**config.mk**
```make
export PLATFORM = asap7
export DESIGN_NAME = mem_port_arbiter_flat
export DESIGN_NICKNAME = d
export VERILOG_FILES = /design/src/rtl/mem_port_arbiter_if.sv /design/src/rtl/mem_port_arbiter.sv /design/src/flat_wrapper.sv
export SDC_FILE = /design/constraint.sdc
export NUM_CORES = 1
export LEC_CHECK = 0
export BUFFER_PORTS_ARGS = -buffer_cell BUFx2_ASAP7_75t_R
export CELL_PAD_IN_SITES_DETAIL_PLACEMENT = 2
export CELL_PAD_IN_SITES_GLOBAL_PLACEMENT = 2
export CORE_ASPECT_RATIO = 0.8
export CORE_MARGIN = 3
export CORE_UTILIZATION = 29
export CORNER = TC
export CTS_CLUSTER_DIAMETER = 5
export CTS_CLUSTER_SIZE = 30
export DETAILED_ROUTE_END_ITERATION = 16
export PLACE_DENSITY = 0.84
export SLEW_MARGIN = 20
export SYNTH_ARGS = -nofsm -noshare
export SYNTH_HDL_FRONTEND = slang
export SYNTH_SLANG_ARGS = --single-unit
```
**constraint.sdc**
```tcl
# times in ps, capacitances in fF
create_clock -name clk -period 255 [get_ports clk]
set_input_delay 38.25 -clock clk [delete_from_list [all_inputs] [get_ports clk]]
set_output_delay 38.25 -clock clk [all_outputs]
set_load 0.5 [all_outputs]
```
**src/rtl/mem_port_arbiter_if.sv**
```systemverilog
// Request/ack bundle between the pipeline's IF/MEM stages, the shared-port
// arbiter and the single-port main RAM.
interface mem_port_arbiter_if #(
  parameter int unsigned ADDR_W = 32,
  parameter int unsigned DATA_W = 32
);
  logic              if_req;
  logic [ADDR_W-1:0] if_addr;
  logic [DATA_W-1:0] if_data;
  logic              if_ack;

  logic              d_rd_n;
  logic              d_wr_n;
  logic              d_wh;
  logic [ADDR_W-1:0] d_addr;
  logic [DATA_W-1:0] d_wdata;
  logic [DATA_W-1:0] d_rdata;
  logic              d_ack;

  logic              stall;
  logic              err;

  logic              ram_en;
  logic              ram_we;
  logic [3:0]        ram_be;
  logic [ADDR_W-1:0] ram_addr;
  logic [DATA_W-1:0] ram_wdata;
  logic [DATA_W-1:0] ram_rdata;

  modport slave (
    input  if_req, if_addr, d_rd_n, d_wr_n, d_wh, d_addr, d_wdata, ram_rdata,
    output if_data, if_ack, d_rdata, d_ack, stall, err,
           ram_en, ram_we, ram_be, ram_addr, ram_wdata
  );

  modport master (
    output if_req, if_addr, d_rd_n, d_wr_n, d_wh, d_addr, d_wdata, ram_rdata,
    input  if_data, if_ack, d_rdata, d_ack, stall, err,
           ram_en, ram_we, ram_be, ram_addr, ram_wdata
  );
endinterface

```
**src/rtl/mem_port_arbiter.sv**
```systemverilog
// Shares one fixed-latency RAM port between instruction fetch and data access,
// round-robin on contention, one access per MEM_LAT+3 cycles.
module mem_port_arbiter #(
  parameter int unsigned ADDR_W  = 32,
  parameter int unsigned DATA_W  = 32,
  parameter int unsigned MEM_LAT = 1
) (
  input logic               clk,
  input logic               reset,
  mem_port_arbiter_if.slave bus
);

  typedef enum logic [1:0] {IDLE, ISSUE, WAIT, ACK} state_t;
  typedef enum logic {REQ_IF, REQ_D} req_t;

  localparam logic [2:0] LAT = 3'(MEM_LAT);

  state_t     state;
  req_t       token;
  req_t       grant;
  logic       grant_rd;
  logic [2:0] cnt;

  logic              d_req;
  logic              d_write;
  logic              pick_if;
  logic              sel_we;
  logic [3:0]        sel_be;
  logic [ADDR_W-1:0] sel_addr;
  logic [DATA_W-1:0] sel_wdata;
  logic              unused_addr_bits;

  assign unused_addr_bits = ^{bus.if_addr[1:0], bus.d_addr[0]};

  // RAM command for whichever requester wins this cycle's arbitration.
  always_comb begin
    d_req     = ~bus.d_rd_n | ~bus.d_wr_n;
    d_write   = ~bus.d_wr_n;
    pick_if   = bus.if_req & (~d_req | (token == REQ_IF));
    sel_we    = 1'b0;
    sel_be    = '1;
    sel_addr  = {bus.if_addr[ADDR_W-1:2], 2'b00};
    sel_wdata = '0;
    if (!pick_if) begin
      sel_addr = {bus.d_addr[ADDR_W-1:2], 2'b00};
      if (d_write) begin
        sel_we = 1'b1;
        if (bus.d_wh) begin
          sel_be    = bus.d_addr[1] ? 4'b1100 : 4'b0011;
          sel_wdata = {2{bus.d_wdata[15:0]}};
        end else begin
          sel_wdata = bus.d_wdata;
        end
      end
    end
  end

  assign bus.stall = (bus.if_req | d_req) & ~(bus.if_ack | bus.d_ack);

  // The RAM output registers double as the latched address/data/rd-wr/wh of
  // the grant: loaded on the grant edge so they are live exactly in ISSUE.
  always_ff @(posedge clk) begin
    if (reset) begin
      state         <= IDLE;
      token         <= REQ_IF;
      grant         <= REQ_IF;
      grant_rd      <= 1'b0;
      cnt           <= '0;
      bus.if_ack    <= 1'b0;
      bus.if_data   <= '0;
      bus.d_ack     <= 1'b0;
      bus.d_rdata   <= '0;
      bus.err       <= 1'b0;
      bus.ram_en    <= 1'b0;
      bus.ram_we    <= 1'b0;
      bus.ram_be    <= '0;
      bus.ram_addr  <= '0;
      bus.ram_wdata <= '0;
    end else begin
      bus.if_ack    <= 1'b0;
      bus.if_data   <= '0;
      bus.d_ack     <= 1'b0;
      bus.d_rdata   <= '0;
      bus.ram_en    <= 1'b0;
      bus.ram_we    <= 1'b0;
      bus.ram_be    <= '0;
      bus.ram_addr  <= '0;
      bus.ram_wdata <= '0;
      unique case (state)
        IDLE: begin
          if (~bus.d_rd_n & ~bus.d_wr_n) bus.err <= 1'b1;
          if (bus.if_req | d_req) begin
            grant    <= pick_if ? REQ_IF : REQ_D;
            grant_rd <= pick_if | ~d_write;
            if (bus.if_req & d_req) token <= (token == REQ_IF) ? REQ_D : REQ_IF;
            bus.ram_en    <= 1'b1;
            bus.ram_we    <= sel_we;
            bus.ram_be    <= sel_be;
            bus.ram_addr  <= sel_addr;
            bus.ram_wdata <= sel_wdata;
            state         <= ISSUE;
          end
        end
        ISSUE: begin
          cnt   <= LAT;
          state <= WAIT;
        end
        WAIT: begin
          cnt <= cnt - 3'd1;
          if (cnt == 3'd1) begin
            state <= ACK;
            if (grant == REQ_IF) begin
              bus.if_ack  <= 1'b1;
              bus.if_data <= bus.ram_rdata;
            end else begin
              bus.d_ack   <= 1'b1;
              bus.d_rdata <= grant_rd ? bus.ram_rdata : '0;
            end
          end
        end
        ACK: state <= IDLE;
        default: state <= IDLE;
      endcase
    end
  end

endmodule
```
**src/flat_wrapper.sv**
```systemverilog
// flat-port wrapper written by rule: the top's interface ports become plain ports
module mem_port_arbiter_flat 
#(
  parameter int unsigned ADDR_W  = 32,
  parameter int unsigned DATA_W  = 32,
  parameter int unsigned MEM_LAT = 1
)
  (clk, reset, bus_if_req, bus_if_addr, bus_d_rd_n, bus_d_wr_n, bus_d_wh, bus_d_addr, bus_d_wdata, bus_ram_rdata, bus_if_data, bus_if_ack, bus_d_rdata, bus_d_ack, bus_stall, bus_err, bus_ram_en, bus_ram_we, bus_ram_be, bus_ram_addr, bus_ram_wdata);
  mem_port_arbiter_if #(.ADDR_W(ADDR_W), .DATA_W(DATA_W)) bus_i ();
  input logic clk;
  input logic reset;
  input wire logic [$bits(bus_i.if_req)-1:0] bus_if_req;
  input wire logic [$bits(bus_i.if_addr)-1:0] bus_if_addr;
  input wire logic [$bits(bus_i.d_rd_n)-1:0] bus_d_rd_n;
  input wire logic [$bits(bus_i.d_wr_n)-1:0] bus_d_wr_n;
  input wire logic [$bits(bus_i.d_wh)-1:0] bus_d_wh;
  input wire logic [$bits(bus_i.d_addr)-1:0] bus_d_addr;
  input wire logic [$bits(bus_i.d_wdata)-1:0] bus_d_wdata;
  input wire logic [$bits(bus_i.ram_rdata)-1:0] bus_ram_rdata;
  output wire logic [$bits(bus_i.if_data)-1:0] bus_if_data;
  output wire logic [$bits(bus_i.if_ack)-1:0] bus_if_ack;
  output wire logic [$bits(bus_i.d_rdata)-1:0] bus_d_rdata;
  output wire logic [$bits(bus_i.d_ack)-1:0] bus_d_ack;
  output wire logic [$bits(bus_i.stall)-1:0] bus_stall;
  output wire logic [$bits(bus_i.err)-1:0] bus_err;
  output wire logic [$bits(bus_i.ram_en)-1:0] bus_ram_en;
  output wire logic [$bits(bus_i.ram_we)-1:0] bus_ram_we;
  output wire logic [$bits(bus_i.ram_be)-1:0] bus_ram_be;
  output wire logic [$bits(bus_i.ram_addr)-1:0] bus_ram_addr;
  output wire logic [$bits(bus_i.ram_wdata)-1:0] bus_ram_wdata;
  assign bus_i.if_req = bus_if_req;
  assign bus_i.if_addr = bus_if_addr;
  assign bus_i.d_rd_n = bus_d_rd_n;
  assign bus_i.d_wr_n = bus_d_wr_n;
  assign bus_i.d_wh = bus_d_wh;
  assign bus_i.d_addr = bus_d_addr;
  assign bus_i.d_wdata = bus_d_wdata;
  assign bus_i.ram_rdata = bus_ram_rdata;
  assign bus_if_data = bus_i.if_data;
  assign bus_if_ack = bus_i.if_ack;
  assign bus_d_rdata = bus_i.d_rdata;
  assign bus_d_ack = bus_i.d_ack;
  assign bus_stall = bus_i.stall;
  assign bus_err = bus_i.err;
  assign bus_ram_en = bus_i.ram_en;
  assign bus_ram_we = bus_i.ram_we;
  assign bus_ram_be = bus_i.ram_be;
  assign bus_ram_addr = bus_i.ram_addr;
  assign bus_ram_wdata = bus_i.ram_wdata;
  mem_port_arbiter #(.ADDR_W(ADDR_W), .DATA_W(DATA_W), .MEM_LAT(MEM_LAT)) u_core (.clk(clk), .reset(reset), .bus(bus_i));
endmodule
```
=== After elaboration in Yosys (flattened, before gate mapping) ===
Index checks and enable logic that the tools add are counted.

* Output and inout port bits: 138
* ROM bits: 0
* Logic and storage cells: 71
* Latch bits: 0
* Bits in writable memories: 0
* Flip-flop bits (word level): 145
* Bits of input ports: 134
* Memories: 0

* Mux-type cells: 16
* Div/mod/pow operators: 0
* Shift operators: 0
* Order comparisons: 0
* Multipliers: 0
* Add/sub/neg operators: 1
* Reductions and logical operators: 13
* Bitwise logic cells: 20
* Eq/ne operators: 6

{| class="wikitable"
|+ Operator list
! kind !! number
|-
| 2-to-1 mux 32 bit || 2
|-
| 2-to-1 mux 4 bit || 4
|-
| inverter 1 bit || 11
|-
| OR reduction 5 bit || 2
|-
| case mux 2 bit (4 select lines) || 1
|-
| OR reduction 4 bit || 2
|-
| 2-to-1 mux 1 bit || 6
|-
| case mux 3 bit (2 select lines) || 1
|-
| AND reduction 2 bit || 3
|-
| OR reduction 3 bit || 2
|-
| bitwise OR 1 bit || 5
|-
| bitwise AND 1 bit || 4
|-
| == test 2 bit, second input constant || 2
|-
| 2-to-1 mux 2 bit || 2
|-
| inequality test 2 x 1 -> 1 bit, second input constant || 2
|-
| == test 3 x 1 -> 1 bit, second input constant || 1
|-
| AND reduction 3 bit || 1
|-
| subtractor 3 x 1 -> 3 bit, second input constant || 1
|-
| == test 2 x 1 -> 1 bit, second input constant || 1
|-
| zero test 2 bit || 1
|-
| nonzero test 2 bit || 1
|-
| OR reduction 2 bit || 1
|}

=== Depth between registers and ports, before layout ===
Gate-level depths: netlist of run 1.

* Word-level depth: 6
* Mapped depth: 6
* Depth with buffers taken out: 4

=== Worst setup path after synthesis of run 1 ===
OpenSTA, ideal clock, no wires.

* Path kind: flip-flop to flip-flop
* Start: register u_core.state[1]
* End: register, netlist name u_core.bus.d_rdata[10]
* Buffers on the path: 2
* Stages on the path, launching flop included: 7
* Library setup time: 14.3 ps
* Arrival time: 211.6 ps
* Data required time: 240.7 ps
* Setup slack: 29.0 ps
* Period minus slack after synthesis: 226.0 ps
* Cells stage by stage: DFFHQNx1 -> BUFx4f -> INVx3 -> AND3x1 -> AND4x2 -> BUFx6f -> AND2x4

* Cells in the longest elaborated chain, start to end: 3

{| class="wikitable"
|+ Ends and longest elaborated chain
! element !! RTL line !! RTL
|-
| from (decl) || mem_port_arbiter.sv:18 || <nowiki>state_t state;</nowiki>
|-
| from (signal assigned) || mem_port_arbiter.sv:64 || <nowiki>state <= IDLE;</nowiki>
|-
| from (signal assigned) || mem_port_arbiter.sv:101 || <nowiki>state <= ISSUE;</nowiki>
|-
| from (signal assigned) || mem_port_arbiter.sv:106 || <nowiki>state <= WAIT;</nowiki>
|-
| == test 2 bit || mem_port_arbiter.sv:89 || <nowiki>unique case (state)</nowiki>
|-
| inverter 1 bit (no line) || - ||
|-
| OR reduction 5 bit (no line) || - ||
|}

No other way between the ends.
A chain may end at the register's enable or synchronous reset.

=== Final worst setup path of run 1 ===
* Start: register u_core.state[0]
* End: register, netlist name u_core.bus.d_rdata[8]

* Cells in the longest elaborated chain, start to end: 3

{| class="wikitable"
|+ Ends and longest elaborated chain
! element !! RTL line
|-
| == test 2 bit || mem_port_arbiter.sv:89
|-
| inverter 1 bit (no line) || -
|-
| OR reduction 5 bit (no line) || -
|}

No other way between the ends.

==> impl_metrics.yaml, run 1 <==
yosys:
  seq_area_frac_synth_pct: 53.87
  synth-simple-area-share_pct: 26.11
  synth_fa_ha_area_share_pct: 0
  synth-xor-area-share_pct: 0.6304
  synth_compound_area_share_pct: 6.877
  synth_top_area_share_pct: 53.87
  synth.avg_cell_area_um2: 0.1298
  synth_area_leader_cell: "DFFHQNx1"
  ys_ff_latch: 141
  yosys-top-cells-area: "DFFHQNx1, AND2x2, INVx1"
  ys_warn_count: 1
  netlist_area_um2: 76.33
  netlist_instances: 588
  synth.distinct_cells: 26
  synth_comb_area_leader: "simple AND/OR/NAND/NOR gates"
pwr:
  p_leak_nw: 116.3
  powerDensity_mw_per_mm2: 15300
  ir_drop_mv: 4.729
die:
  ios: 272
  die_w_um: 24.14
  start_util_pct: 30.05
  dieArea_um2: 495.1
  die_h_um: 20.51
  rows: 52
  coreArea_um2: 254.0
detailed_routing:
  wl_per_cell_um: 2.716
  antenna_left: 0
  drt-total-wl_um: 3074
  avgViaCountPerCell: 5.652
  route.vias.total: 6398
  firstDrtPassIters: 4
  drt-initial-drc-count: 121
  route.detailed.drc: 0
layout:
  stdcell_count: 1132
  stdcell_area_um2: 115.4
  areaGrowthSynthToFinish_pct: 51.14
  postLayoutCoreUtil_pct: 45.42
  layout-drive-gt1-share_pct: 58.95
  fillers: 1725
  nNetsFinal: 1149
  diodes: 0
global_route:
  grtUsageTotal_pct: 7.324
  grt_overflow: 0
  grt_pass1_wl_um: 4297
  grt_start_max_net_pins: 33
  grt_pass1_vias: 6971
place:
  place_hpwl_um: 2185
  port_buffers: 266
  routabilityCongestion: 0.5293
  place_area_um2: 97.88
  dp_cells: 946
cts:
  cts_tree: "done"
  root_buffer: "BUFx4"
  cts.sinks: 141
  cts.clk_slew.worst_paths_ps: 17
  numCtsBuffers: 17
  clockBufferDepth: 2
  htree_levels: 4
  cts_resized: 0
  clk_latency_ps: 83
timing:
  max_freq_ghz: 4.085
  rsz0062_at_grt: "false"
  setup_viol: 0
  fin_crit_sh_pct: 95.99
  worstMarginPinSlew_ps: 81.10
  maxSlewViolCount: 0
  hold_violations: 0
  max_slew_margin_pct: 74.66
  fin_setup_tns_ps: 0
  skew_ps: 5.403
  fin_hold_ws_ps: 4.150
  finalCriticalPeriod_ps: 244.8
setup_path:
  start_kind: "flop"
  r2r_start: "u_core.state[0]"
  end_kind: "flop"
  r2r_slack_ps: 10
  reg2reg_to: "u_core.bus.d_rdata[8]"
  worstSetupPathType: "flop to flop"
  crit_arrival_ps: 314
  worst-r2r-cell-count: 4
  critPathRequiredTime_ps: 324
  cp_max_fo: 32
hold_path:
  hp-start: "bus_if_addr[16]"
  hold_path_class: "input port to flop"
  hold_depth: 4
  min_to: "u_core.bus.ram_addr[16]"
job:
  max-cap-violations: 0
status:
  status: "finished, final reports clean"
## cell usage in the layout, fill, tap and decap left out
cell type       n
DFFHQNx1      141
AND3x1         70
OR2x2           1
AND2x2         87
AOI21x1         2
BUFx24          3
TIELOx1         2
BUFx4f          2
BUFx6f          3
BUFx2         419
INVx1         142
XNOR2x2         2
AND4x2          1
OA21x2          4
AND4x1          2
AND2x4         31
OR3x1           2
AND3x2          1
XOR2x2          1
OA211x2         2
AO21x1         50
NAND2x1         6
NOR2x1          3
BUFx3          20
INVx6           4
OR4x1           2
CKINVDCx6p67    1
BUFx10         17
BUFx4           1
INVx4           1
INVx5           2
INVx8           1
INVx3           2
## logic make-up after synthesis
group                     after synthesis
buffers and inverters                 179
AOI/OAI and AO/OA                      58
xor gates and xnor gates                3
and+or+nand+nor                       206
other                                   1
DFF                                   141
## through the flow
step,power (mW),setup WS (ps)
floorplan,0.9149,29.03
global placement,1.006,16.52
detailed placement,1.010,15.52
CTS,1.772,15.40
global route,1.816,3.561
finish,1.765,10.23
## synthesized netlist by cell type, drive strengths merged
cell / n
DFFHQN: 141
AND4: 3
INV: 144
OR2: 1
AO21: 50
XNOR2: 2
OA21: 4
NAND2: 6
AOI21: 2
AND2: 118
XOR2: 1
BUF: 35
NOR2: 3
OR3: 2
AND3: 71
TIELO: 1
OA211: 2
OR4: 2
## registers in the layout, indices dropped and copies added (netlist names), 2 cells and up
register and flops:
u_core.bus.if_data 32, u_core.state 2, u_core.bus.d_rdata 32, u_core.bus.ram_be 2, u_core.cnt 3, u_core.bus.ram_addr 30
u_core.bus.ram_wdata 32
## worst max path at each step
stage,startpoint,to,slack [ps],cells past startpoint
3_5_place_dp,u_core.state[1],u_core.bus.d_rdata[1],16,5
5_1_grt,u_core.state[0],u_core.bus.d_rdata[8],4,4
2_1_floorplan,u_core.state[1],u_core.bus.d_rdata[10],29,6
3_3_place_gp,u_core.state[1],u_core.bus.d_rdata[0],17,5
4_1_cts,u_core.state[1],u_core.bus.d_rdata[11],15,5
6_report,u_core.state[0],u_core.bus.d_rdata[8],10,4
## area by class of cell
cell class	count	area (µm²)	area share, %
sequential	141	41.12	35.64
tie	2	0.08748	0.07583
tap	104	3.033	2.629
clock inverter	9	1.239	1.074
multi-input combinational	267	25.66	22.24
inverter	144	6.371	5.523
clock buffer	23	4.986	4.323
timing repair buffer	442	32.86	28.49
## layer usage
metal  routed length [µm]  global-route usage, %  share of wire (%)  vias to the layer above
M4                    397                  5.095                 13                      200
M5                    376                  5.282                 12                        0
M6                      0                      0                  0                        0
M3                   1418                  14.98                 46                      378
M1                      -                      -                  -                     2590
M7                      0                      0                  0                        -
M2                    881                  10.86                 29                     3230
## power by group
part           internal (mW)  switching [mW]  leakage (nW)  total [mW]
logic                  0.174           0.131          76.4       0.305
registers              0.712          0.0150          31.1       0.727
clock network          0.433           0.300          8.85       0.733
## worst max-delay path, cell delays in order, from the launching register on
cell and delay, ps:
DFFHQNx1 74, AND3x1 39, AND4x2 38, BUFx10 31, AND2x4 30
## what timing repair did
item	in CTS	in global routing
setup endpoints to repair	0	7
hold buffers	150	2
setup buffers	0	2
endpoints found under the hold margin	133	2
(Power assumes the default switching activity.)
==> run 2, diff against run 1 <==
- RECOVER_POWER: default -> 50
==> run 2 against run 1 <==
  * Maximum frequency increased by 0.27%
  * Non-clock buffer count unchanged
  * Via count about the same
  * Flip-flop and latch count unchanged
  * Power about the same
  * Largest cell class unchanged
  * Clock skew about the same
  * Cell area about the same
  * Clock power about the same
  * Core utilization about the same
  * Critical path type unchanged
==> impl_metrics.yaml, run 2 (synthesized netlist as in run 1, its figures left out) <==
detailed_routing:
  wl_per_cell_um: 2.714
  drt-initial-drc-count: 119
  firstDrtPassIters: 4
  antenna_left: 0
  avgViaCountPerCell: 5.648
  drt-total-wl_um: 3072
  route.vias.total: 6393
  route.detailed.drc: 0
timing:
  maxSlewViolCount: 0
  fin_setup_tns_ps: 0
  finalCriticalPeriod_ps: 244.1
  max_freq_ghz: 4.097
  max_slew_margin_pct: 74.70
  worstMarginPinSlew_ps: 80.96
  fin_hold_ws_ps: 4.064
  hold_violations: 0
  skew_ps: 5.402
  setup_viol: 0
  rsz0062_at_grt: "false"
  fin_ws_ps: 10.89
  fin_crit_sh_pct: 95.73
pwr:
  p_total_mw: 1.764
  powerDensity_mw_per_mm2: 15300
  ir_drop_mv: 4.731
  p_leak_nw: 116.1
layout:
  nNetsFinal: 1149
  final_cell_mix: "BUFx2, INVx1, DFFHQNx1"
  stdcell_area_um2: 115.3
  stdcell_count: 1132
  postLayoutCoreUtil_pct: 45.40
  diodes: 0
  layout_commonest_cell: "BUFx2"
  top_regs: "u_core.bus.d_rdata: 32 flops, u_core.bus.if_data: 32 flops, u_core.bus.ram_wdata: 32 flops"
  layout-drive-gt1-share_pct: 58.95
  areaGrowthSynthToFinish_pct: 51.06
global_route:
  grt_pass1_wl_um: 4297
  grt_overflow: 0
  grt_pass1_vias: 6971
  grtUsageTotal_pct: 7.324
  grt_start_max_net_pins: 33
hold_path:
  hold_depth: 4
  hold_path_class: "input port to flop"
  hp-start: "bus_if_addr[16]"
  min_to: "u_core.bus.ram_addr[16]"
setup_path:
  end_kind: "flop"
  reg2reg_to: "u_core.bus.d_rdata[8]"
  crit_arrival_ps: 313
  start_kind: "flop"
  r2r_slack_ps: 11
  r2r_start: "u_core.state[0]"
  worst-r2r-cell-count: 4
  worstSetupPathType: "flop to flop"
  cp_max_fo: 32
  critPathRequiredTime_ps: 324
place:
  place_area_um2: 97.88
  routabilityCongestion: 0.5293
  dp_slack_ps: 15.52
  port_buffers: 266
  place_hpwl_um: 2185
  dp_cells: 946
cts:
  htree_levels: 4
  cts.sinks: 141
  root_buffer: "BUFx4"
  numCtsBuffers: 17
  cts_tree: "done"
  cts.clk_slew.worst_paths_ps: 17
  clockBufferDepth: 2
  clk_latency_ps: 83
die:
  die_h_um: 20.51
  dieArea_um2: 495.1
  rows: 52
  die_w_um: 24.14
  ios: 272
  start_util_pct: 30.05
  coreArea_um2: 254.0
status:
  status: "finished, final reports clean"
job:
  max-cap-violations: 0
[run 2: cell types whose count changed in the layout (fill, tap and decap cells not counted)]
cell and delta:
BUFx3 -4, BUFx2 +4
[run 2: routing by layer]
| metal | vias to the layer above | part of all wire (%) | routed length, µm | track usage (%) |
|---|---|---|---|---|
| M7 | - | 0 | 0 | 0 |
| M6 | 0 | 0 | 0 | 0 |
| M5 | 0 | 12 | 377 | 5.282 |
| M4 | 202 | 13 | 396 | 5.095 |
| M3 | 382 | 46 | 1416 | 14.98 |
| M2 | 3219 | 29 | 882 | 10.86 |
| M1 | 2590 | - | - | - |
[run 2: power by group]
part | total (mW) | internal, mW | switching (mW)
Combinational | 0.304 | 0.173 | 0.131
Clock | 0.733 | 0.433 | 0.299
Sequential | 0.726 | 0.712 | 0.0149
Total | 1.76 | 1.32 | 0.446
[run 2: layout make-up]
| cell class | count | area, µm² |
|---|---|---|
| multi-input cells | 267 | 25.66 |
| clock inverters | 9 | 1.239 |
| clock buffers | 23 | 4.986 |
| fillers | 1723 | 138.7 |
| inverters | 144 | 6.371 |
| repair buffers | 442 | 32.81 |
| well taps | 104 | 3.033 |
| flip-flops and latches | 141 | 41.12 |
| tie cells | 2 | 0.08748 |
[run 2: what timing repair did]
item                       CTS  global route
resized for setup            0             0
setup endpoints to repair    0             7
hold endpoints to repair   133             2
hold buffers               150             2
setup buffers                0             2
[run 2: worst max-delay path by stage]
stage | startpoint | to | slack [ps] | cells after the start
global placement | u_core.state[1] | u_core.bus.d_rdata[0] | 17 | 5
global route | u_core.state[0] | u_core.bus.d_rdata[8] | 4 | 4
finish | u_core.state[0] | u_core.bus.d_rdata[8] | 11 | 4
detailed placement | u_core.state[1] | u_core.bus.d_rdata[1] | 16 | 5
CTS | u_core.state[1] | u_core.bus.d_rdata[11] | 15 | 5
floorplan | u_core.state[1] | u_core.bus.d_rdata[10] | 29 | 6
[run 2: critical path: stages, from the launching register on]
cell and delay, ps:
DFFHQNx1 73, AND3x1 39, AND4x2 38, BUFx10 31, AND2x4 30
==> run 3, diff against run 2 <==
- CORE_MARGIN: 3 -> 1
- HOLD_SLACK_MARGIN: default -> 5.0
==> run 3 against run 2 <==
  * Non-clock buffer count rose by 74
  * Combinational power rose by 8.6%
  * Maximum frequency fell by 0.68%
  * Via count rose by 5.2%
  * Register-to-register slack got worse by 2 ps
  * Sequential share of layout area fell by 1.9 points
  * Cell count rose by 6.7%
  * Die area fell by 33%
==> impl_metrics.yaml, run 3 (synthesized netlist as in run 1, its figures left out) <==
detailed_routing:
  drt-initial-drc-count: 90
  route.detailed.drc: 0
  drt-total-wl_um: 2665
  antenna_left: 0
  wl_per_cell_um: 2.206
  route.vias.total: 6724
  firstDrtPassIters: 2
  avgViaCountPerCell: 5.566
setup_path:
  cp_max_fo: 36
  worstSetupPathType: "flop to flop"
  start_kind: "flop"
  crit_arrival_ps: 317
  critPathRequiredTime_ps: 327
  end_kind: "flop"
die:
  coreArea_um2: 258.9
  start_util_pct: 29.48
  rows: 53
  die_h_um: 16.51
  dieArea_um2: 332.5
  die_w_um: 20.14
  ios: 272
cts:
  numCtsBuffers: 17
  root_buffer: "BUFx4"
  cts.clk_slew.worst_paths_ps: 16
  clk_latency_ps: 86
  clockBufferDepth: 2
  cts.sinks: 141
  post-cts-setup-buffers: 0
  htree_levels: 4
  cts_tree: "done"
global_route:
  grt_pass1_vias: 7219
  grt_overflow: 0
  grt_start_max_net_pins: 37
  grt_pass1_wl_um: 3892
  grtUsageTotal_pct: 9.537
timing:
  finalCriticalPeriod_ps: 245.8
  fin_setup_tns_ps: 0
  fin_hold_ws_ps: 7.080
  maxSlewViolCount: 0
  hold_violations: 0
  skew_ps: 7.781
  worstMarginPinSlew_ps: 141.8
  fin_ws_ps: 9.220
  rsz0062_at_grt: "false"
  setup_viol: 0
  max_freq_ghz: 4.069
  max_slew_margin_pct: 55.67
  fin_crit_sh_pct: 96.38
layout:
  diodes: 0
  final_cell_mix: "BUFx2, INVx1, DFFHQNx1"
  areaGrowthSynthToFinish_pct: 59.41
  top_regs: "u_core.bus.d_rdata: 32 flops, u_core.bus.if_data: 32 flops, u_core.bus.ram_wdata: 32 flops"
  postLayoutCoreUtil_pct: 47.00
  stdcell_area_um2: 121.7
  layout_commonest_cell: "BUFx2"
  layout-drive-gt1-share_pct: 61.71
  nNetsFinal: 1223
pwr:
  p_leak_nw: 122.8
  ir_drop_mv: 5.166
  powerDensity_mw_per_mm2: 15000
place:
  place_area_um2: 97.93
  place_hpwl_um: 1654
  routabilityCongestion: 0.5365
  dp_slack_ps: 13.15
  port_buffers: 266
job:
  max-cap-violations: 0
status:
  status: "finished, final reports clean"
hold_path:
  hold_path_class: "input port to flop"
## run 3: changes by cell type in the layout (fill, tap and decap cells not counted), sizes merged
cell,before,now
BUF,465,541
INV,152,147
CKINVDC,1,4
## run 3: stage by stage
stage | total power, mW | std cells
4_1_cts | 1.822 | 1178
6_report | 1.825 | 1208
3_3_place_gp | 1.003 | 948
3_5_place_dp | 1.007 | 948
5_1_grt | 1.875 | 1208
2_1_floorplan | 0.9149 | 589
## run 3: worst max-delay path, stage by stage, from the launching register on
cell and delay [ps]:
DFFHQNx1 67, AND2x4 28, AND3x1 34, BUFx10 32, AND3x1 35, BUFx2 20
## run 3: worst paths after layout
check | start | to | slack [ps] | depth (start not counted)
min reg2reg | u_core.grant | u_core.bus.d_ack | 63 | 2
max reg2reg | u_core.state[1] | u_core.bus.ram_wdata[9] | 9 | 5
min | bus_d_wdata[28] | u_core.bus.ram_wdata[28] | 7 | 4
max | u_core.state[1] | u_core.bus.ram_wdata[9] | 9 | 5
## run 3: metal layers
metal / global-route usage, % / vias up / wire [µm]
M1: - / 2738 / -
M2: 17.36 / 3455 / 917
M3: 21.49 / 356 / 1377
M4: 3.947 / 173 / 214
M5: 3.489 / 2 / 156
M6: 0 / 0 / 0
M7: 0 / - / 0
## run 3: final cells by class
class / instances / area [µm²]
multi-input combinational: 267 / 25.66
tap: 106 / 3.091
clock buffer: 25 / 5.482
tie: 2 / 0.08748
fill: 1806 / 137.2
inverter: 144 / 6.371
timing repair buffer: 516 / 38.19
clock inverter: 7 / 1.677
sequential: 141 / 41.12
## run 3: timing repair
action                                  CTS  global route
hold buffers                            198            30
endpoints found under the hold margin   135            33
endpoints found under the setup margin    0             2
resized for setup                         0             1
## run 3: power by group
group | switching, mW | total (mW) | internal (mW) | leakage [nW]
Clock | 0.298 | 0.770 | 0.471 | 9.39
Sequential | 0.0146 | 0.726 | 0.711 | 31.1
Combinational | 0.138 | 0.330 | 0.192 | 82.3
Total | 0.450 | 1.83 | 1.37 | 123
